==> config.mk <==
export PLATFORM = ihp-sg13g2
export DESIGN_NAME = pwm_multi
export DESIGN_NICKNAME = d
export VERILOG_FILES = /design/src/rtl/pwm_multi.sv
export SDC_FILE = /design/constraint.sdc
export NUM_CORES = 1
export LEC_CHECK = 0
export ABC_AREA = 1
export BUFFER_PORTS_ARGS = -buffer_cell sg13g2_buf_4
export CORE_ASPECT_RATIO = 0.5
export CORE_UTILIZATION = 45
export CTS_CLUSTER_SIZE = 6
export DETAILED_ROUTE_END_ITERATION = 16
export RECOVER_POWER = 50
export SLEW_MARGIN = 20
export SYNTH_ARGS = -nofsm -noshare
export SYNTH_HDL_FRONTEND = slang
export SYNTH_SLANG_ARGS = --single-unit
==> constraint.sdc <==
create_clock -name clk -period 4.2 [get_ports clk]
set_input_delay 0.42 -clock clk [delete_from_list [all_inputs] [get_ports clk]]
set_output_delay 0.42 -clock clk [all_outputs]
set_load 0.1 [all_outputs]
==> src/rtl/pwm_multi.sv <==
// N-channel PWM: one shared prescaler and period counter, per-channel double-buffered duty
// and live output polarity. Edge-aligned or center-aligned counting is selected per period.
module pwm_multi #(
    parameter int R  = 8,
    parameter int N  = 4,
    parameter int CW = (N > 1) ? $clog2(N) : 1
) (
    input  logic          clk,
    input  logic          rst,
    input  logic [31:0]   dvsr,
    input  logic          mode,
    input  logic [N-1:0]  polarity,
    input  logic          wr_en,
    input  logic [CW-1:0] wr_ch,
    input  logic [R:0]    wr_duty,
    output logic [N-1:0]  pwm_out,
    output logic          period_tick
);

    localparam logic [R-1:0] D_MAX = '1;

    logic [31:0]  q_reg;
    logic [R-1:0] d_reg;
    logic         dir_reg;        // 0 = counting up, 1 = counting down
    logic         mode_act_reg;
    logic         tick;
    logic         boundary;
    logic [N-1:0] raw;

    // >= rather than == so a dvsr lowered below q wraps immediately
    assign tick = (q_reg >= dvsr);

    assign boundary = tick && (mode_act_reg ? ((d_reg == '0) && dir_reg)
                                            : (d_reg == D_MAX));

    always_ff @(posedge clk or posedge rst) begin
        if (rst) begin
            q_reg        <= '0;
            d_reg        <= '0;
            dir_reg      <= 1'b0;
            mode_act_reg <= 1'b0;
            period_tick  <= 1'b0;
        end else begin
            q_reg       <= tick ? '0 : q_reg + 32'd1;
            period_tick <= boundary;
            // Every period starts at d=0 counting up, whichever mode is latched next.
            if (boundary) begin
                d_reg        <= '0;
                dir_reg      <= 1'b0;
                mode_act_reg <= mode;
            end else if (tick) begin
                if (!mode_act_reg) begin
                    d_reg   <= d_reg + 1'b1;
                    dir_reg <= 1'b0;
                end else if (!dir_reg) begin
                    if (d_reg == D_MAX)
                        dir_reg <= 1'b1;
                    else
                        d_reg <= d_reg + 1'b1;
                end else begin
                    d_reg <= d_reg - 1'b1;
                end
            end
        end
    end

    generate
        for (genvar gi = 0; gi < N; gi++) begin : g_ch
            logic [R:0] shadow_reg;
            logic [R:0] duty_act_reg;

            always_ff @(posedge clk or posedge rst) begin
                if (rst) begin
                    shadow_reg   <= '0;
                    duty_act_reg <= '0;
                end else begin
                    if (wr_en && (wr_ch == CW'(gi)))
                        shadow_reg <= wr_duty;
                    // Old shadow moves to active even if a write lands this same cycle.
                    if (boundary)
                        duty_act_reg <= shadow_reg;
                end
            end

            assign raw[gi] = ({1'b0, d_reg} < duty_act_reg);
        end
    endgenerate

    always_ff @(posedge clk or posedge rst) begin
        if (rst)
            pwm_out <= '0;
        else
            pwm_out <= raw ^ polarity;
    end

endmodule
# [After elaboration in Yosys (flattened, before gate mapping)]
# Index checks and enable logic that the tools add are counted.
[op_classes] n_addsub=3 reduce_logical=10 n_mux=12 bitwise_logic=1 n_eq_ne=5 order_cmp=5
[ops] op="$mux 8" n=5
[ops] op="$lt 8x9->1" n=4
[ops] op="$add 32x1->32 const B" n=1
[ops] op="$ge 32x32->1" n=1
[ops] op="$mux 32" n=1
[ops] op="$add 8x1->8 const B" n=1
[ops] op="$eq 8x8->1 const B" n=1
[ops] op="$logic_not 8->1" n=1
[ops] op="$sub 8x1->8 const B" n=1
[ops] op="$logic_and 1x1->1" n=6
[ops] op="$mux 1" n=6
[ops] op="$eq 2x2->1 const B" n=2
[ops] op="$ne 4x4->1 const B" n=1
[ops] op="$xor 4x4->4" n=1
[ops] op="$eq 2x1->1 const B" n=1
[ops] op="$logic_not 2->1" n=1
[ops] op="$reduce_and 2->1" n=1
[ops] op="$reduce_bool 2->1" n=1
[word_totals] word_cells=50 regBits=119 output_inout_bits=5 input_bits=51

# [Longest topological paths before layout]
# Gate-level depths: netlist of run 1.
[logic_depth] word_depth=6 ltp_mapped=21 depth_no_buf=19

# [Worst setup path after synthesis of run 1]
# Ideal clock, no wire load.
[synth_path] path_kind="register to register" from="reg q_reg[0]" to="reg q_reg[30]" period_less_slack_ps=2011 setup_ps=120 required_time_ps=4080 t_arrival_ps=1891 n_path_buf=0 path_stages_with_launch=14 path_slack_ps=2189 path_cell_list="dfrbpq_1 > nand2_2 > nor3_2 > nand4_1 > nor3_2 > nand4_1 > nor3_2 > nand4_1 > nor3_2 > nand4_1 > nor3_2 > nand2_1 > nand2_1 > nor2b_1"
[synth_between] elab_chain_len=2 word_cells_on_any_way=3 classes_between="add/sub (1); order compare (1); mux (1)"
[synth_lines] item="start, declared" line="22" rtl="logic [31:0] q_reg;"
[synth_lines] item="start signal, assigned" line="44" rtl="q_reg <= tick ? '0 : q_reg + 32'd1;"
[synth_lines] item="$add 32x1->32 or $ge 32x32->1 (tied branches)" line="44, 31"
[synth_lines] item="$mux 32 (*)" line="44"
# Mark *: on every way between the ends. The rest lies on a longest branch, timed or not.
# A chain may end at the register's enable or synchronous reset.

# [Worst setup path after layout of run 1]
# Ends and elaborated chain as after synthesis.

==> results of run 1 <==
==> cell usage in the layout (no fill, tap or decap), types with 2 or more instances in the layout <==
cell             n
nand4_1         15
nand3b_1         3
nor2b_1          7
a221oi_1         3
nor3_2           5
nor2_1          65
dlygate4sd2_1    2
buf_8           33
buf_1           54
dfrbpq_1       119
nand3_1          9
nor3_1          34
and2_1           7
a21oi_1         15
nand2_1        127
nand2b_1        12
buf_16          16
o21ai_1        105
a22oi_1         34
buf_4           48
inv_1          144
xnor2_1         10
==> metrics by stage <==
stage               setup WS [ns]  hold slack, ns  total power [mW]
floorplan                    1.53           0.266              1.93
global placement             1.80           0.278              2.01
detailed placement           1.73           0.281              2.02
CTS                          1.79           0.193              3.60
global route                 1.44           0.193              3.71
finish                       1.79           0.209              3.58
==> worst max path at each step <==
stage | slack (ns) | cells after the start | to | from
2_1_floorplan | 1.53 | 1 | d_reg[0] | rst
3_3_place_gp | 1.80 | 23 | g_ch[0].duty_act_reg[3] | dvsr[1]
3_5_place_dp | 1.73 | 23 | g_ch[1].duty_act_reg[8] | dvsr[1]
4_1_cts | 1.79 | 13 | q_reg[30] | q_reg[0]
5_1_grt | 1.44 | 13 | q_reg[30] | q_reg[0]
6_report | 1.79 | 13 | q_reg[30] | q_reg[0]
==> worst reg2reg max path, stage delays in order (launching register included) <==
cell and delay, ns:
dfrbpq_1 0.21, nand2_2 0.10, nor3_2 0.14, nand4_1 0.20, nor3_2 0.16, nand4_1 0.22
nor3_2 0.16, nand4_1 0.23, nor3_2 0.17, nand4_1 0.23, nor3_2 0.22, nand2_1 0.11
nand2_1 0.05, nor2b_1 0.09
==> power by group <==
part	switching (mW)	internal [mW]	total (mW)
sequential	0.0564	1.68	1.74
clock	0.447	1.13	1.58
combinational	0.161	0.107	0.268
total	0.664	2.92	3.58
==> area by class of cell <==
type / count / share of cell area
repair buffers: 104 / 0.0844
flip-flops and latches: 119 / 0.440
clock buffers: 49 / 0.114
multi-input cells: 455 / 0.302
inverters: 136 / 0.0560
clock inverters: 9 / 0.00370
==> per-layer routing <==
layer   up-vias  global-route usage  wire length (µm)
Metal5        -                   0                 0
Metal4        0             0.00119               281
Metal3       56               0.120              8870
Metal2     2247               0.162              9540
Metal1     2746                   -                 -
==> cell families (layout without fill, tap and decap cells) <==
family,after synthesis,after routing
xor+xnor,11,11
simple gates,286,286
compound gates,158,158
flops,119,119
buf+inv,162,298
==> run metrics, run 1 <==
Fin Clk Skew=0.00862 ns; DR WL/cell=21.4 µm; XOR/XNOR Fraction of Synth Area=0.0148; CTS Hold Bufs=0; Final period util=0.574; Reg clk slew, reported paths=0.02 ns; GR Util All Layers=0.0698; Finished Layout Cells=872; largest net degree at the start of global routing=17; Routed Antenna Nets=0; Unique masters post-synth=23; synth top area cells=dfrbpq_1 (54%), o21ai_1 (8.9%), nand2_1 (8.6%), inv_1 (6.8%), nor2_1 (4.4%); Seq cells post-synth=119; max-fanout violation count=1; Top delay family on crit path=simple AND/OR/NAND/NOR gates; mux share of post-synthesis cell area=0; CP bufs+invs=0; RSZ-0062 raised after global routing=false; Synth warnings=1; Die Area=0.0366 mm²; Compound-Gate Fraction of Synth Area=0.141; CP peak stage delay=0.23 ns; DRC=0; commonest register cell after synthesis=dfrbpq_1; row count=28; power per cell area=271 mW/mm²; via count=5,049; cell taking the most area after synthesis=dfrbpq_1; Final Cell Area=0.0132 mm²; WHS Path Cells=2; Pins Over Slew Limit=0; CP arrival=2.65 ns; clk sinks=119; Total Routed Length=18,700 µm; Worst Path Required=4.44 ns; Worst Tran Pin Value=0.427 ns; main combinational cell family by area after synthesis=simple AND/OR/NAND/NOR gates; critical path class=reg -> reg; critical path launch point type=flop; Clk Latency, worst-skew pair=0.36 ns; Synth Cell Area=0.0108 mm²; worst min-delay path endpoint=pwm_out[3]; worst hold start=polarity[3]; final core utilization=0.573; final hold vios=0; VDD IR max=0.00299 V; Synth top area share=0.542; Max-slew headroom=0.830; Slowest-stage cell, CP=nand4_1; postcts setup bufs=0; top-count cell post-synth=inv_1; GR Overflow Total=0; Via density=5.79; first-pass GRT wire length=31,100 µm; Boundary Pins=56; H-tree depth=5; Worst R2R End=q_reg[30]; TNS Setup=0 ns; Area growth, synth to finish=23.1%; HPWL after detailed placement=13,900 µm; R2R Setup Slk=1.79 ns; port bufs=55; leakage=705 nW; r2r worst-path depth=13; post-CTS sizing=0; Worst Path Max Fanout=6; register area share after synthesis=0.542; total CTS buffers=49; CTS Buffer Depth=3; DP Cell Count=814; fin nets=916; first drt pass iteration count=4; status=finished, violations left; CTS tree=built; GPL Wtd Cong=0.469; fill count=1,249; total of max-cap violations=0; Die H=144 µm; Final Setup Violations=0; Antenna diodes=0; crit end category=flop; 1st-iter DRT viols=231; Worst Hold Class=in -> reg; Worst R2R Start=q_reg[0]; antenna violations before repair=0; Post-Syn Area per Cell=14.6 µm²; core area=0.0231 mm²; multi-input logic area=0.00400 mm²; Post-synth top cells=inv_1 (135), nand2_1 (127), dfrbpq_1 (119); Area after DPL=0.0117 mm²; Clk Tree Root Cell=buf_8; CP cell instances=nand2_2 -> nor3_2 -> nand4_1 -> nor3_2 -> nand4_1 -> nor3_2 -> nand4_1 -> nor3_2 -> nand4_1 -> nor3_2 -> nand2_1 -> nand2_1 -> nor2b_1; Final min period=2.41 ns; Max Fclk=415 MHz; failing checks=fanout limit; vias in the first global route=5,300; Die Span X=254 µm; Post-Syn Nets=787; Register Area=0.00583 mm²; most frequent CP cell=nor3_2; simple logic cell fraction of the synthesized area=0.216; share of post-route cells with drive strength above 1=0.119; Mapped Cells=736; initial core utilization=0.465; Well Taps=0
Power figures use the tool's default switching activity.
==> run 2: changes to the inputs <==
PLACE_DENSITY = 0.67   (was not set)
clock period = 1.98 ns   (was 4.2 ns; I/O delays follow)
==> run metrics, run 2 (synthesis gave the netlist of run 1 again) <==
Reg clk slew, reported paths=0.03 ns; Worst Hold Class=in -> reg; Well Taps=0; antenna violations before repair=0; Total Routed Length=19,400 µm; worst hold start=mode; CTS Buffer Depth=3; initial core utilization=0.465; Via density=5.70; worst min-delay path endpoint=mode_act_reg; status=finished, violations left; via count=5,161; commonest non-fill, non-tap cell in the layout=inv_1; H-tree depth=5; total CTS buffers=49; GR Overflow Total=0; r2r worst-path depth=14; CP peak stage delay=0.19 ns; most frequent cells in the layout=inv_1 (143), nand2_1 (120), dfrbpq_1 (115); Clk Tree Root Cell=buf_8; crit end category=flop; vias in the first global route=5,356; max-fanout violation count=1; Worst Path Max Fanout=6; Fin Clk Skew=0.00856 ns; port bufs=55; Max Fclk=518 MHz; DR WL/cell=21.5 µm; largest net degree at the start of global routing=17; Die Area=0.0366 mm²; worst hold slack=0.0218 ns; Final min period=1.93 ns; CTS tree=built; VDD IR max=0.0205 V; CP arrival=2.17 ns; Final Cell Area=0.0138 mm²; Metal4 WL=273 µm; Boundary Pins=56; fin nets=949; Metal3 usage=0.113; row count=28; 1st-iter DRT viols=241; TNS Setup=0 ns; Area growth, synth to finish=28.0%; Worst R2R End=q_reg[30]; CP cell instances=nand2_2 -> nor3_2 -> nand4_1 -> nor3_2 -> nand4_1 -> nor3_2 -> nand4_1 -> nor3_2 -> nand4_1 -> buf_2 -> nor3_2 -> nand2_1 -> nand2_1 -> nor2b_1; Final period util=0.974; total of max-cap violations=0; clk sinks=119; most frequent CP cell=nor3_2; Max-slew headroom=0.911; Area after DPL=0.0119 mm²; Metal2 WL=10,600 µm; core area=0.0231 mm²; Metal4 usage=0.000475; Worst R2R Start=q_reg[0]; DRC=0; Die Span X=254 µm; Antenna diodes=0; Routed Antenna Nets=0; critical path class=reg -> reg; gr busiest metal=Metal2; final core utilization=0.596; RSZ-0062 raised after global routing=true; GR Util All Layers=0.0719; grt Metal2 use=0.182; Pins Over Slew Limit=0; critical path launch point type=flop; R2R Setup Slk=0.05 ns; routed wl Metal3=8580 µm; Finished Layout Cells=905; Clk Latency, worst-skew pair=0.37 ns; Slowest-stage cell, CP=dfrbpq_2; failing checks=fanout limit; HPWL after detailed placement=14,100 µm; final hold vios=0; first-pass GRT wire length=32,100 µm; DP Cell Count=839; Final Setup Violations=0; GPL Wtd Cong=0.460; WHS Path Cells=3; first drt pass iteration count=4; Worst Path Required=2.22 ns; Worst Tran Pin Value=0.224 ns; leakage=684 nW; power per cell area=557 mW/mm²; Die H=144 µm; share of post-route cells with drive strength above 1=0.164
## run 2: critical path: cells and delay by family (launching register included)
family | cells | cell delay, ns
AND/OR/NAND/NOR | 13 | 1.51
flip-flops | 1 | 0.19
buffers and inverters | 1 | 0.11
## run 2: where the power goes
group	internal (mW)	total, mW	switching, mW
logic	0.253	0.628	0.375
registers	3.57	3.69	0.115
clock network	2.40	3.36	0.956
## run 2: area by class of cell
class	instances	area, µm²
clock inverter	9	49.0
sequential	119	5840
multi-input combinational	455	4050
timing repair buffer	137	1580
clock buffer	49	1500
fill	1207	9340
inverter	136	744
## run 2: metal layers
layer	vias up	share of wire
Metal2	2288	0.54
Metal1	2803	-
Metal5	-	0
Metal3	70	0.44
Metal4	0	0.014
## run 2: repair_timing
action,CTS,global route
setup buffers,0,4
hold endpoints to repair,4,0
pin swaps,0,3
setup endpoints to repair,4,74
resized for setup,1,47
hold buffers,4,0
gates cloned,0,0
## run 2: how the worst max path moves through the flow
stage                  start        end  depth (start not counted)
finish              q_reg[0]  q_reg[30]                         14
global route        q_reg[0]  q_reg[30]                         14
detailed placement   dvsr[1]  q_reg[13]                         21
floorplan           q_reg[0]  q_reg[30]                         13
global placement     dvsr[1]  q_reg[11]                         21
CTS                 q_reg[0]  q_reg[30]                         14
## run 2: metrics by stage
stage               total power [mW]  setup slack [ns]
floorplan                       4.08           -0.0314
global placement                4.27            0.0178
detailed placement              4.29          -0.00442
CTS                             7.68            0.0200
global route                    7.94            -0.172
finish                          7.67            0.0506
==> run 3: changes to the inputs <==
BUFFER_PORTS_ARGS = not set   (was -buffer_cell sg13g2_buf_4)
DONT_BUFFER_PORTS = 1   (was not set)
PLACE_DENSITY = not set   (was 0.67)
==> run metrics, run 3 (synthesis gave the netlist of run 1 again) <==
fin nets=906; CTS tree=built; Worst Hold Class=in -> reg; max-fanout violation count=1; Worst Tran Pin Value=0.422 ns; total of max-cap violations=0; Reg clk slew, reported paths=0.02 ns; Top delay family on crit path=simple AND/OR/NAND/NOR gates; first drt pass iteration count=4; H-tree depth=5; HPWL after detailed placement=13,900 µm; DP Worst Slack=-0.0586 ns; CP bufs+invs=3; 1st-iter DRT viols=268; Clk network pwr share=0.442; DRC=0; Fin Clk Skew=0.00464 ns; Die Span X=254 µm; largest net degree at the start of global routing=17; Antenna diodes=0; Overall Power=7.63 mW; fill count=1,232; antenna violations before repair=0; Worst Path Required=2.22 ns; CTS Buffer Depth=3; final hold vios=0; GR Overflow Total=0; Die Area=0.0366 mm²; Sequential Power Share=0.486; Pins Over Slew Limit=0; GPL Wtd Cong=0.470; Final Setup Violations=0; DR WL/cell=22.5 µm; Final period util=0.986; CP arrival=2.19 ns; first-pass GRT wire length=31,400 µm; Total Routed Length=19,400 µm; TNS Setup=0 ns; via count=5,110; Die H=144 µm; critical path class=reg -> reg; Clk Latency, worst-skew pair=0.36 ns; crit end category=flop; power per cell area=577 mW/mm²; Clk Tree Root Cell=buf_8; Slowest-stage cell, CP=dfrbpq_2; status=finished, violations left; Combinational Power Share=0.073; VDD IR max=0.00410 V; Worst Path Max Fanout=4; Routed Antenna Nets=0; most frequent cells in the layout=inv_1 (143), nand2_1 (118), dfrbpq_1 (115); CP peak stage delay=0.19 ns; final core utilization=0.573; Boundary Pins=56; most frequent CP cell=nor3_2; RSZ-0062 raised after global routing=true; vias in the first global route=5,262; Max Fclk=512 MHz; row count=28; GR Util All Layers=0.0709; failing checks=fanout limit; Area growth, synth to finish=23.1%; Int Pwr=6.20 mW; share of post-route cells with drive strength above 1=0.109; Well Taps=0; core area=0.0231 mm²; critical path launch point type=flop; Via density=5.93; CP cell instances=nand2_2 -> nor3_2 -> nand4_1 -> nor3_2 -> nand4_1 -> nor3_2 -> nand4_1 -> buf_2 -> nor3_2 -> nand4_1 -> buf_4 -> nor3_2 -> buf_2 -> and2_1 -> nor2_1 -> nor2_1; Final min period=1.95 ns; initial core utilization=0.465; total CTS buffers=49; setup ws final=0.0280 ns; leakage=708 nW; port bufs=0; Max-slew headroom=0.832; switching power=1.44 mW; clk sinks=119; switching share of power=0.188; commonest non-fill, non-tap cell in the layout=inv_1
==> run 3: path summary, 6_finish.rpt <==
| check | slack (ns) | endpoint | start | depth (start not counted) |
|---|---|---|---|---|
| max | 0.03 | q_reg[28] | q_reg[0] | 16 |
| max in group asynchronous | 1.22 | g_ch[3].shadow_reg[3] | rst | 4 |
| min | 0.03 | g_ch[0].shadow_reg[7] | wr_duty[7] | 2 |
| max reg2reg | 0.03 | q_reg[28] | q_reg[0] | 16 |
| min in group asynchronous | 0.08 | d_reg[1] | rst | 1 |
| min reg2reg | 0.29 | g_ch[3].shadow_reg[7] | g_ch[3].shadow_reg[7] | 2 |
==> run 3: metal layers <==
layer | part of all wire | up-vias | GRT usage | routed length (µm)
Metal5 | 0 | - | 0 | 0
Metal4 | 0.020 | 0 | 0 | 391
Metal3 | 0.46 | 78 | 0.121 | 8910
Metal2 | 0.52 | 2307 | 0.167 | 10100
Metal1 | - | 2725 | - | -
==> run 3: final cells by class <==
class                           count  area, µm²  area share
Sequential cell                   119       5840       0.441
Timing Repair Buffer               94       1060      0.0803
Inverter                          136        744      0.0562
Clock buffer                       49       1500       0.114
Multi-Input combinational cell    455       4040       0.305
Clock inverter                      9       49.0     0.00370
==> run 3: power by group through the flow <==
| stage | clock (mW) | sequential (mW) | combinational [mW] |
|---|---|---|---|
| global route | 3.54 | 3.73 | 0.634 |
| finish | 3.37 | 3.71 | 0.555 |
| floorplan | 0 | 3.68 | 0.395 |
| CTS | 3.40 | 3.70 | 0.525 |
| detailed placement | 0 | 3.72 | 0.493 |
| global placement | 0 | 3.71 | 0.479 |
==> run 3: timing repair <==
item	CTS	global route
setup buffers	2	12
hold endpoints to repair	27	0
pin swaps	0	7
hold buffers	17	0
endpoints found under the setup margin	6	72
gates resized for setup	0	32
==> run 3: stage by stage <==
stage | std cells | instance area [µm²] | hold WS, ns
finish | 862 | 13200 | 0.0265
global route | 862 | 13200 | 0.00112
CTS | 851 | 13000 | 0.00215
detailed placement | 774 | 11200 | 0.278
global placement | 774 | 11200 | 0.279
floorplan | 736 | 10800 | 0.266
==> run 3: worst reg2reg max path, stage delays in order (launching register included) <==
cell and delay, ns:
dfrbpq_2 0.19, nand2_2 0.07, nor3_2 0.08, nand4_1 0.14
nor3_2 0.12, nand4_1 0.16, nor3_2 0.11, nand4_1 0.10
buf_2 0.11, nor3_2 0.09, nand4_1 0.12, buf_4 0.11
nor3_2 0.13, buf_2 0.12, and2_1 0.09, nor2_1 0.04
nor2_1 0.05
